===== config.mk =====
export PLATFORM = ihp-sg13g2
export DESIGN_NAME = checkpoint_ctrl
export DESIGN_NICKNAME = d
export VERILOG_FILES = /design/src/rtl/checkpoint_ctrl.sv
export SDC_FILE = /design/constraint.sdc
export NUM_CORES = 1
export LEC_CHECK = 0
export ABC_AREA = 1
export BUFFER_PORTS_ARGS = -buffer_cell sg13g2_buf_2
export CAP_MARGIN = 20
export CORE_MARGIN = 35
export CORE_UTILIZATION = 52
export DETAILED_ROUTE_END_ITERATION = 6
export MAX_ROUTING_LAYER = Metal4
export PLACE_DENSITY = 0.77
export SYNTH_ARGS = -nofsm -noshare
export SYNTH_HDL_FRONTEND = slang
export SYNTH_SLANG_ARGS = --single-unit

===== constraint.sdc =====
create_clock -name clk -period 1.7 [get_ports clk]
set_clock_uncertainty 0.1 [all_clocks]
set_input_delay 0.255 -clock clk [delete_from_list [all_inputs] [get_ports clk]]
set_output_delay 0.255 -clock clk [all_outputs]
set_load 0.01 [all_outputs]

===== src/rtl/checkpoint_ctrl.sv =====
// checkpoint_ctrl: tracks outstanding branch checkpoints in program
// order and sequences mispredict recovery and front-end flush.
package ooop_types;
  localparam int ROB_W = 6;
endpackage

module checkpoint_ctrl #(
  parameter int ROB_W        = ooop_types::ROB_W,
  parameter int MAX_BR       = 4,
  parameter int FLUSH_CYCLES = 2
) (
  input  logic                         clk,
  input  logic                         rst_n,
  input  logic                         rename_valid_i,
  input  logic                         rename_is_branch_i,
  input  logic [ROB_W-1:0]             rename_rob_tag_i,
  output logic                         rename_ready_o,
  output logic                         checkpoint_take_o,
  output logic [ROB_W-1:0]             checkpoint_tag_o,
  input  logic                         resolve_valid_i,
  input  logic [ROB_W-1:0]             resolve_tag_i,
  input  logic                         resolve_mispredict_i,
  output logic                         recover_o,
  output logic [ROB_W-1:0]             recover_tag_o,
  output logic                         flush_o,
  output logic [$clog2(MAX_BR):0]      br_count_o,
  output logic                         stale_resolve_o
);

  localparam int PW = $clog2(MAX_BR);
  localparam int CW = PW + 1;
  localparam int FW = (FLUSH_CYCLES < 2) ? 1
                    : $clog2(FLUSH_CYCLES + 1);

  typedef enum logic [1:0] {
    IDLE,
    RECOVER,
    FLUSH
  } state_t;

  state_t            state_q, state_n;
  logic [FW-1:0]     flush_cnt_q, flush_cnt_n;
  logic [ROB_W-1:0]  tag_q [MAX_BR];
  logic [MAX_BR-1:0] res_q;
  logic [PW-1:0]     head_q, tail_q;
  logic [CW-1:0]     count_q;
  logic              recover_q, flush_q, stale_q;
  logic [ROB_W-1:0]  rtag_q;

  logic          idle, hit, acc, mis_acc;
  logic          stale, pop, take;
  logic [PW-1:0] hit_idx, hit_dist;

  // An entry is active when its distance from head is below count.
  always_comb begin
    hit     = 1'b0;
    hit_idx = '0;
    for (int i = 0; i < MAX_BR; i++) begin
      if (!hit
          && ({1'b0, PW'(i) - head_q} < count_q)
          && tag_q[i] == resolve_tag_i) begin
        hit     = 1'b1;
        hit_idx = PW'(i);
      end
    end
  end

  assign idle    = state_q == IDLE;
  assign acc     = resolve_valid_i & idle & hit;
  assign mis_acc = acc & resolve_mispredict_i;
  assign stale   = resolve_valid_i & idle & ~hit;

  assign rename_ready_o = idle & ~mis_acc
    & ((count_q < CW'(MAX_BR)) | ~rename_is_branch_i);

  assign take = rename_valid_i & rename_is_branch_i
              & rename_ready_o;

  assign checkpoint_take_o = take;
  assign checkpoint_tag_o  = rename_rob_tag_i;

  assign hit_dist = hit_idx - head_q;

  // A mispredict on the head itself discards it, so no pop then.
  assign pop = (count_q != '0) & res_q[head_q]
             & ~(mis_acc & (hit_dist == '0));

  always_comb begin
    state_n     = state_q;
    flush_cnt_n = flush_cnt_q;
    unique case (state_q)
      IDLE: begin
        if (mis_acc) begin
          state_n     = RECOVER;
          flush_cnt_n = FW'(FLUSH_CYCLES);
        end
      end
      RECOVER: state_n = FLUSH;
      FLUSH: begin
        flush_cnt_n = flush_cnt_q - FW'(1);
        if (flush_cnt_q == FW'(1))
          state_n = IDLE;
      end
      default: state_n = IDLE;
    endcase
  end

  always_ff @(posedge clk) begin
    if (!rst_n) begin
      state_q     <= IDLE;
      flush_cnt_q <= '0;
      head_q      <= '0;
      tail_q      <= '0;
      count_q     <= '0;
      res_q       <= '0;
      recover_q   <= 1'b0;
      rtag_q      <= '0;
      flush_q     <= 1'b0;
      stale_q     <= 1'b0;
      for (int i = 0; i < MAX_BR; i++)
        tag_q[i] <= '0;
    end else begin
      state_q     <= state_n;
      flush_cnt_q <= flush_cnt_n;
      recover_q   <= mis_acc;
      if (mis_acc)
        rtag_q <= resolve_tag_i;
      flush_q <= state_n != IDLE;
      stale_q <= stale;
      if (pop)
        res_q[head_q] <= 1'b0;
      if (acc & ~resolve_mispredict_i)
        res_q[hit_idx] <= 1'b1;
      if (take) begin
        tag_q[tail_q] <= rename_rob_tag_i;
        res_q[tail_q] <= 1'b0;
      end
      head_q <= head_q + PW'(pop);
      if (mis_acc) begin
        tail_q  <= hit_idx;
        count_q <= {1'b0, hit_dist} - CW'(pop);
      end else begin
        tail_q  <= tail_q + PW'(take);
        count_q <= count_q + CW'(take) - CW'(pop);
      end
    end
  end

  assign recover_o       = recover_q;
  assign recover_tag_o   = rtag_q;
  assign flush_o         = flush_q;
  assign br_count_o      = count_q;
  assign stale_resolve_o = stale_q;

endmodule

==> metrics.txt, run 1 <==
number of max-slew violations in the final report=0; Residual DRC=0; Final Hold Fails=0; via count=2886; Critical Path Max Stage Delay=0.22 ns; crit path cell chain=buf_1, nor2_2, nor2_2, nor2_2, nand2_1, nand3_1, buf_2, buf_1, nand3_1, a21oi_2, nor2_2, nand3_1, buf_4, buf_2, nand4_1, nand2_1, nand2_2, buf_1, a21oi_1; WHS=between 0.1 and 0.15 ns; R2R depth=19; worst reg2reg startpoint=br_count_o[1]; cell mode on critical path=nor2_2; reg2reg setup slack=-0.26 ns; CP startpoint kind=flop; max-fanout violation count=0; CTS Root Cell=buf_4; worst slack, placed=-0.387 ns; CP Data Arrival Time=1.97 ns; synthesized area=5020 um^2; Yosys Warn Count=1; I/O pin cnt=38; clock latency on the worst-skew pair=0.23 ns; failing checks=negative setup slack; Register Area=2310 um^2; worst hold path type=input pin to flop; Max-Cap Viols=0; synthesized instance count=348; largest net degree at the start of global routing=9; worst-margin pin slew=0.272 ns; Finish-stage setup viols=37; Clock transition at path regs=0.05 ns; vias in the first global route=2929; area taken by multi-input logic gates=between 2000 and 2500 um^2; Synth top area share=45.8%; first-pass GRT wire length=17600 um; Slew HR=89.1%; CP max-delay cell=dfrbpq_2; PortBufs=37; CP Capture Type=flop; status=finished with violations; register bit count reported by yosys=47; drt via density=5.31; nets=563; die area=28300 um^2; Post-Route Utilization=between 70% and 80%; tap cell count=0; Die Ht=168 um; gp weighted congestion=0.644; top_reg_cell synth=dfrbpq_1; fillers=approximately 430; reg2reg end=br_count_o[2]; crit share post-route=115%; hold depth=3; WP data required=1.72 ns; CP max FO=6; n_diodes=0; Avg Cell Area, Syn=~14 um^2; Iteration-0 DRC Markers=~170; gr usage total=7.37%; slack of the critical path=-0.259 ns; DP Area=6170 um^2; initial antenna violation count=0; Yosys cell types=29; Synth area leaders=dfrbpq_1, nand2_1, o21ai_1; share of layout cells above drive strength 1=between 20% and 30%; HP Start=resolve_valid_i; minimum clock period=roughly 2 ns; RSZ-0062 raised after global routing=yes; core area=9250 um^2; area delta synth->final=36.4%; die width=168 um; Tot Pwr=between 2 and 2.5 mW; CTS tree=done; Clock Tree Buf Depth=2; Hold EP=stale_resolve_o; WL/cell=21.0 um; placed insts=495; GRT overflow=0; post-synth top area cell=dfrbpq_1; Initial Util=54.3%; Post-Layout Cell Count=544; Detail Route Antenna Nets=0; final setup TNS=-7.19 ns; Post-DP HPWL=8530 um; clock sinks=47; fmax=0.510 GHz; Core Rows=25; DR pass1 iterations=4; Final Instance Area=6850 um^2; post-synthesis sequential area ratio=45.8%; Pleak=190 nW; crit path kind=flop to flop; CTS Buf Count=9; Total Wirelength=between 10000 and 15000 um; pwr/cell area=317 nW/um^2; worst vdd ir=2.87 mV; CTS H-tree depth=3
[cells in the mapped netlist (7+ instances only)]
| cell type | n |
|---|---|
| xor2_1 | 10 |
| dfrbpq_1 | 47 |
| nor2_1 | 31 |
| nor2b_1 | 7 |
| nor3_1 | 7 |
| o21ai_1 | 40 |
| nand3_1 | 25 |
| buf_1 | 9 |
| nand2_1 | 59 |
| a21oi_1 | 20 |
| nand2_2 | 9 |
| xnor2_1 | 17 |
| inv_1 | 33 |
[routing by layer]
| layer | vias up | GRT usage (%) | routed length, um |
|---|---|---|---|
| Metal5 | - | - | 0 |
| Metal2 | 1277 | 12.5 | 5530 |
| Metal4 | 0 | 0.0618 | 589 |
| Metal1 | 1512 | - | - |
| Metal3 | 97 | 9.09 | 5310 |
[flip-flops by register name (all words and copies together) (netlist names)]
signal	flops
res_q	4
flush_cnt_q	2
flush_o	1
tag_q	24
br_count_o	3
head_q	2
stale_resolve_o	1
state_q	2
recover_tag_o	6
tail_q	2
[cell usage in the layout (no fill, tap or decap), types with 16 or more instances in the layout]
| cell | synthesis | layout |
|---|---|---|
| a21oi_1 | 20 | 16 |
| buf_1 | 9 | 99 |
| buf_2 | 1 | 46 |
| dfrbpq_1 | 47 | 42 |
| inv_1 | 33 | 29 |
| nand2_1 | 59 | 41 |
| nand2_2 | 9 | 27 |
| nand3_1 | 25 | 25 |
| nor2_2 | 3 | 20 |
| o21ai_1 | 40 | 40 |
| tiehi | 1 | 47 |
| xnor2_1 | 17 | 17 |
[critical path, delay by kind of cell (launching register included)]
family / cells / cell delay (ns)
simple gates: 11 / 0.80
buf+inv: 6 / 0.54
flops: 1 / 0.22
compound gates: 2 / 0.17
[power breakdown]
part	total (mW)	switching (mW)	internal [mW]
combinational	0.207	0.117	0.0894
clock	0.444	0.247	0.197
sequential	1.52	0.00887	1.51
total	2.17	0.373	1.80
[kinds of logic (layout without fill, tap and decap cells)]
family                    Yosys count  in the layout  share of synthesized area (%)
AOI/OAI and AO/OA                  68             68                           12.8
DFF                                47             47                           45.8
other                               1             47                          0.144
and+or+nand+nor                   152            152                           25.3
buffers and inverters              53            203                           8.13
xor gates and xnor gates           27             27                           7.80
[what timing repair did]
action | in CTS | in global routing
hold buffers | 0 | 0
gates resized for setup | 30 | 31
gates cloned | 0 | 0
setup endpoints to repair | 37 | 46
pin swaps | 29 | 37
setup buffers | 43 | 13
[layout make-up]
class                      instances  area share (%)
clock inverter                     1          0.0794
inverter                          37            3.44
clock buffer                       9            1.91
multi-input combinational        247            36.2
sequential                        47            33.7
tie                               47            4.98
timing repair buffer             156            19.7
[worst max-delay path by stage]
stage | startpoint | end | slack (ns) | depth (start not counted)
finish | br_count_o[1] | br_count_o[2] | -0.26 | 19
global route | head_q[1] | br_count_o[2] | -0.38 | 18
CTS | head_q[1] | checkpoint_take_o | -0.24 | 12
detailed placement | resolve_tag_i[4] | tag_q[2][4] | -0.39 | 15
global placement | resolve_tag_i[4] | tag_q[2][4] | -0.31 | 15
floorplan | br_count_o[1] | tag_q[0][2] | -0.24 | 17
(Power assumes the default switching activity.)
==> run 2: changes to the inputs <==
- CTS_CLUSTER_SIZE: unset -> 5
- PLACE_DENSITY: 0.77 -> unset
- PLACE_DENSITY_LB_ADDON: unset -> 0.1
==> metrics.txt, run 2 (synthesis results as in run 1) <==
PortBufs=37; hold depth=3; Residual DRC=0; share of layout cells above drive strength 1=25.3%; status=finished with violations; DR WL Metal4=745 um; DR WL Metal3=5410 um; fillers=roughly 450; max-fanout violation count=0; Tot Pwr=between 2 and 2.5 mW; clock sinks=47; CTS H-tree depth=3; drt via density=5.33; Core Rows=25; first-pass GRT wire length=18900 um; initial antenna violation count=0; slack of the critical path=-0.285 ns; reg2reg setup slack=-0.28 ns; Post-DP HPWL=about 9000 um; core area=about 9300 um^2; CP startpoint kind=flop; DRT Metal2 WL=6080 um; most frequent cells in the layout=buf_1, buf_2, tiehi, dfrbpq_1, nand2_1; die area=28300 um^2; Clock transition at path regs=0.05 ns; HP Start=rename_rob_tag_i[5]; failing checks=negative setup slack; vias in the first global route=2948; Total Wirelength=12200 um; I/O pin cnt=38; worst reg2reg startpoint=head_q[0]; Max-Cap Viols=0; CTS tree=done; die width=approximately 170 um; CTS Root Cell=buf_4; worst hold path type=input pin to flop; reg2reg end=br_count_o[0]; R2R depth=16; DP Area=6180 um^2; commonest non-fill, non-tap cell in the layout=buf_1; crit share post-route=117%; Post-Layout Cell Count=550; largest net degree at the start of global routing=9; Finish-stage setup viols=37; Pleak=~180 nW; pwr/cell area=323 nW/um^2; Final Hold Fails=0; WL/cell=between 20 and 25 um; worst vdd ir=about 4.5 mV; n_diodes=0; Detail Route Antenna Nets=0; Clock Tree Buf Depth=2; Final Instance Area=approximately 6900 um^2; fmax=0.504 GHz; Die Ht=168 um; DR pass1 iterations=4; CP max FO=6; Iteration-0 DRC Markers=203; number of flip-flops in the largest register=24; nets=roughly 560; placed insts=roughly 500; number of max-slew violations in the final report=0; largest reg by FF count=tag_q; Hold EP=tag_q[0][5]; minimum clock period=1.98 ns; gp weighted congestion=0.619; worst-margin pin slew=0.254 ns; Post-Route Utilization=74.7%; CTS Buf Count=9; GRT overflow=0; area delta synth->final=37.6%; Slew HR=89.9%; CP Data Arrival Time=2.01 ns; Initial Util=54.3%; clock latency on the worst-skew pair=0.24 ns; tap cell count=0; WP data required=1.73 ns; CP Capture Type=flop; crit path kind=flop to flop; gr usage total=7.98%; via count=2934; RSZ-0062 raised after global routing=yes
[run 2: worst max-delay path by stage]
| stage | endpoint | slack (ns) | from |
|---|---|---|---|
| after global routing | br_count_o[1] | -0.43 | head_q[0] |
| after floorplan | tag_q[0][2] | -0.24 | br_count_o[1] |
| final | br_count_o[0] | -0.28 | head_q[0] |
| after global placement | br_count_o[1] | -0.30 | resolve_tag_i[0] |
| after detailed placement | br_count_o[1] | -0.35 | resolve_tag_i[0] |
| after CTS | checkpoint_take_o | -0.21 | head_q[1] |
[run 2: what timing repair did]
| action | CTS | global route |
|---|---|---|
| gates cloned | 0 | 0 |
| hold buffers | 0 | 0 |
| resized for setup | 35 | 32 |
| setup buffers | 40 | 10 |
| endpoints found under the setup margin | 40 | 42 |
| pin swaps | 35 | 28 |
| endpoints found under the hold margin | 0 | 0 |
[run 2: metal layers]
metal / share of wire, % / vias to the layer above / global-route usage (%)
Metal5: 0 / - / -
Metal4: 6.1 / 0 / 0
Metal3: 44 / 123 / 9.25
Metal2: 50 / 1295 / 14.3
Metal1: - / 1516 / -
[run 2: worst max-delay path: stages (launching register included)]
cell and delay (ns):
dfrbpq_2 0.24, buf_1 0.09, nand2_1 0.05, o21ai_1 0.12, nand2_1 0.11, nand2b_1 0.13, buf_2 0.09, nor3_2 0.12
nor3_2 0.07, nor2_2 0.08, nand3_1 0.16, buf_1 0.11, nand3_1 0.06, nand3_1 0.12, buf_2 0.11, a21oi_2 0.07
nor2_1 0.05
[run 2: per-stage QoR]
stage	hold slack [ns]	TNS (ns)	setup WS, ns
floorplan	0.174	-5.87	-0.243
global placement	0.176	-8.42	-0.302
detailed placement	0.182	-10.69	-0.349
CTS	0.0978	-5.59	-0.209
global route	0.0903	-13.04	-0.430
finish	0.106	-8.72	-0.285
[run 2: layout make-up]
| type | instances | area [um^2] | area share, % |
|---|---|---|---|
| Sequential cell | 47 | 2310 | 33.4 |
| Clock buffer | 15 | 174 | 2.52 |
| Inverter | 37 | 245 | 3.54 |
| Timing Repair Buffer | 156 | 1380 | 20.0 |
| Tie cell | 47 | 341 | 4.93 |
| Multi-Input combinational cell | 247 | 2460 | 35.6 |
| Clock inverter | 1 | 5.44 | 0.0787 |
[run 2: report_power, final]
part | internal [mW] | total, mW | switching (mW)
combinational | 0.0900 | 0.211 | 0.121
clock | 0.236 | 0.503 | 0.266
sequential | 1.51 | 1.52 | 0.00893
==> run 3: changes to the inputs <==
- ABC_AREA: 1 -> 0
- CORE_UTILIZATION: 52 -> 53
==> metrics.txt, run 3 <==
fmax=0.571 GHz; Residual DRC=0; area taken by multi-input logic gates=2530 um^2; DR WL Metal4=around 200 um; clock share of power=20.6%; Detail Route Antenna Nets=0; Pleak=211 nW; Worst Setup SP=head_q[1]; via count=between 2000 and 2500; area delta synth->final=24.0%; Yosys cell types=33; Finish-stage setup viols=3; CP max FO=8; gr usage total=under 10%; CP startpoint kind=flop; first-pass GRT wire length=15500 um; Yosys Warn Count=1; Die Ht=168 um; Synth top area share=45.2%; Max-Cap Viols=0; CP Capture Type=flop; DRT Metal2 WL=between 5000 and 6000 um; Slew HR=a little under nine tenths; Synth area leaders=dfrbpq_1, mux2_1, xnor2_1; synthesized instance count=305; share of layout cells above drive strength 1=19.4%; vias in the first global route=between 2000 and 2500; clock sinks=between 40 and 50; Final Hold Fails=0; simple logic cell fraction of the synthesized area=roughly 20%; placed insts=419; Total Wirelength=10400 um; synthesized area=5090 um^2; Clock Tree Buf Depth=2; crit share post-route=103%; worst hold path type=input pin to flop; post-synth top area cell=dfrbpq_1; Register Area=2310 um^2; Core Rows=25; Post-Layout Cell Count=438; Initial Util=55.0%; I/O pin cnt=38; CP Data Arrival Time=1.74 ns; Seq pwr share=a little under three quarters; top_reg_cell synth=dfrbpq_1; GRT overflow=0; CTS H-tree depth=3; switch share=16.3%; worst setup path endpoint=br_count_o[0]; crit path kind=flop to flop; number of max-slew violations in the final report=0; die area=28200 um^2; internal power=around 1.8 mW; core area=9250 um^2; DR WL Metal3=4220 um; minimum clock period=1.75 ns; HP Start=rst_n; status=finished with violations; fillers=484; Compound-Gate Fraction of Synth Area=between 10 and 15%; xor-xnor portion of the synthesized cell area=under 10%; max-fanout violation count=0; CTS Root Cell=buf_4; Avg Cell Area, Syn=16.7 um^2; Post-DP HPWL=~8200 um; largest family of logic cells by synthesized area=simple AND/OR/NAND/NOR gates; failing checks=negative setup slack; n_diodes=0; DR pass1 iterations=4; pwr/cell area=338 nW/um^2; post-synthesis mux area share=7.88%; WL/cell=23.7 um; tap cell count=0; worst vdd ir=just under 3 mV; Iteration-0 DRC Markers=107; R2R depth=11; gp weighted congestion=just over 0.6; clock latency on the worst-skew pair=~0.24 ns; PortBufs=37; register bit count reported by yosys=47; Post-synth top cells=dfrbpq_1, and2_1, o21ai_1; CTS Buf Count=9; worst-margin pin slew=0.345 ns; most frequent cell after synthesis=dfrbpq_1; initial antenna violation count=0; largest net degree at the start of global routing=9; reg2reg setup slack=-0.05 ns; post-synthesis sequential area ratio=45.2%; Clock transition at path regs=0.05 ns; RSZ-0062 raised after global routing=yes; WHS=0.115 ns; nets=457; number of flip-flops in the largest register=24; drt via density=5.44; combinational share of power=7.9%; worst reg2reg startpoint=head_q[1]; reg2reg end=br_count_o[0]; largest reg by FF count=tag_q; slack of the critical path=-0.0501 ns; net switching power=349 uW; CTS tree=done; die width=between 150 and 200 um; most frequent cells in the layout=tiehi, buf_2, buf_1, dfrbpq_1; WP data required=1.69 ns
run 3: cell types whose count changed in the layout (fill, tap and decap cells not counted), sizes merged, moves of 15 or more:
cell,previous run,this run
and2,1,25
buf,171,109
inv,38,13
mux2,0,20
nand2,68,22
nor2,34,14
o21ai,40,25
run 3: metal layers:
layer	share of wire [%]	GRT usage (%)	up-vias
Metal1	-	-	1303
Metal2	57	12.5	1047
Metal4	1.9	0	0
Metal5	0	-	-
Metal3	41	7.32	32
run 3: per-stage QoR:
step / power (mW) / utilization, % / instance area, um^2 / worst slack (ns) / setup TNS (ns)
after detailed placement: 1.71 / 64.3 / 5950 / -0.152 / -2.69
after CTS: 2.14 / 66.6 / 6170 / 0.00261 / 0
after floorplan: 1.64 / - / 5430 / 0.0654 / 0
final: 2.13 / 68.2 / 6310 / -0.0501 / -0.0575
after global placement: 1.70 / 64.3 / 5950 / -0.115 / -1.28
after global routing: 2.20 / 68.2 / 6310 / -0.136 / -1.14
run 3: worst min-delay path by stage:
stage                              to  slack [ns]  cells after the start
final                        res_q[2]        0.11                      3
after global routing         res_q[0]        0.11                      3
after CTS                    res_q[2]        0.11                      3
after detailed placement  tag_q[1][4]        0.19                      2
after global placement    tag_q[1][4]        0.18                      2
after floorplan           tag_q[1][3]        0.17                      2
run 3: worst max-delay path: stages, from the launching register on:
cell and delay [ns]:
dfrbpq_2 0.25, buf_8 0.10, nor2_2 0.03, o21ai_1 0.14
and4_1 0.19, buf_2 0.10, o21ai_1 0.08, a21oi_2 0.10
xnor2_1 0.16, buf_1 0.11, nand3b_1 0.09, a221oi_1 0.16
run 3: kinds of logic after synthesis:
kind of cell | count (synthesis)
AOI/OAI and AO/OA | 55
xor gates and xnor gates | 32
buffers and inverters | 35
DFF | 47
muxes | 21
other | 1
and+or+nand+nor | 114
run 3: repair_timing:
item,CTS,global route
hold buffers,0,0
setup endpoints to repair,3,37
resized for setup,9,22
setup buffers,6,6
pin swaps,8,14
run 3: power by group through the flow:
stage          Clock [mW]  Sequential [mW]  Combinational (mW)
2_1_floorplan           0             1.54              0.0984
3_3_place_gp            0             1.54               0.158
3_5_place_dp            0             1.55               0.160
4_1_cts             0.451             1.53               0.164
5_1_grt             0.494             1.52               0.186
6_report            0.440             1.53               0.169
run 3: area by class of cell:
class | instances | share of cell area [%]
multi-input cells | 222 | 40.1
flip-flops and latches | 47 | 36.6
repair buffers | 100 | 14.8
tie cells | 47 | 5.40
clock buffers | 9 | 2.07
inverters | 12 | 1.06
clock inverters | 1 | 0.0862
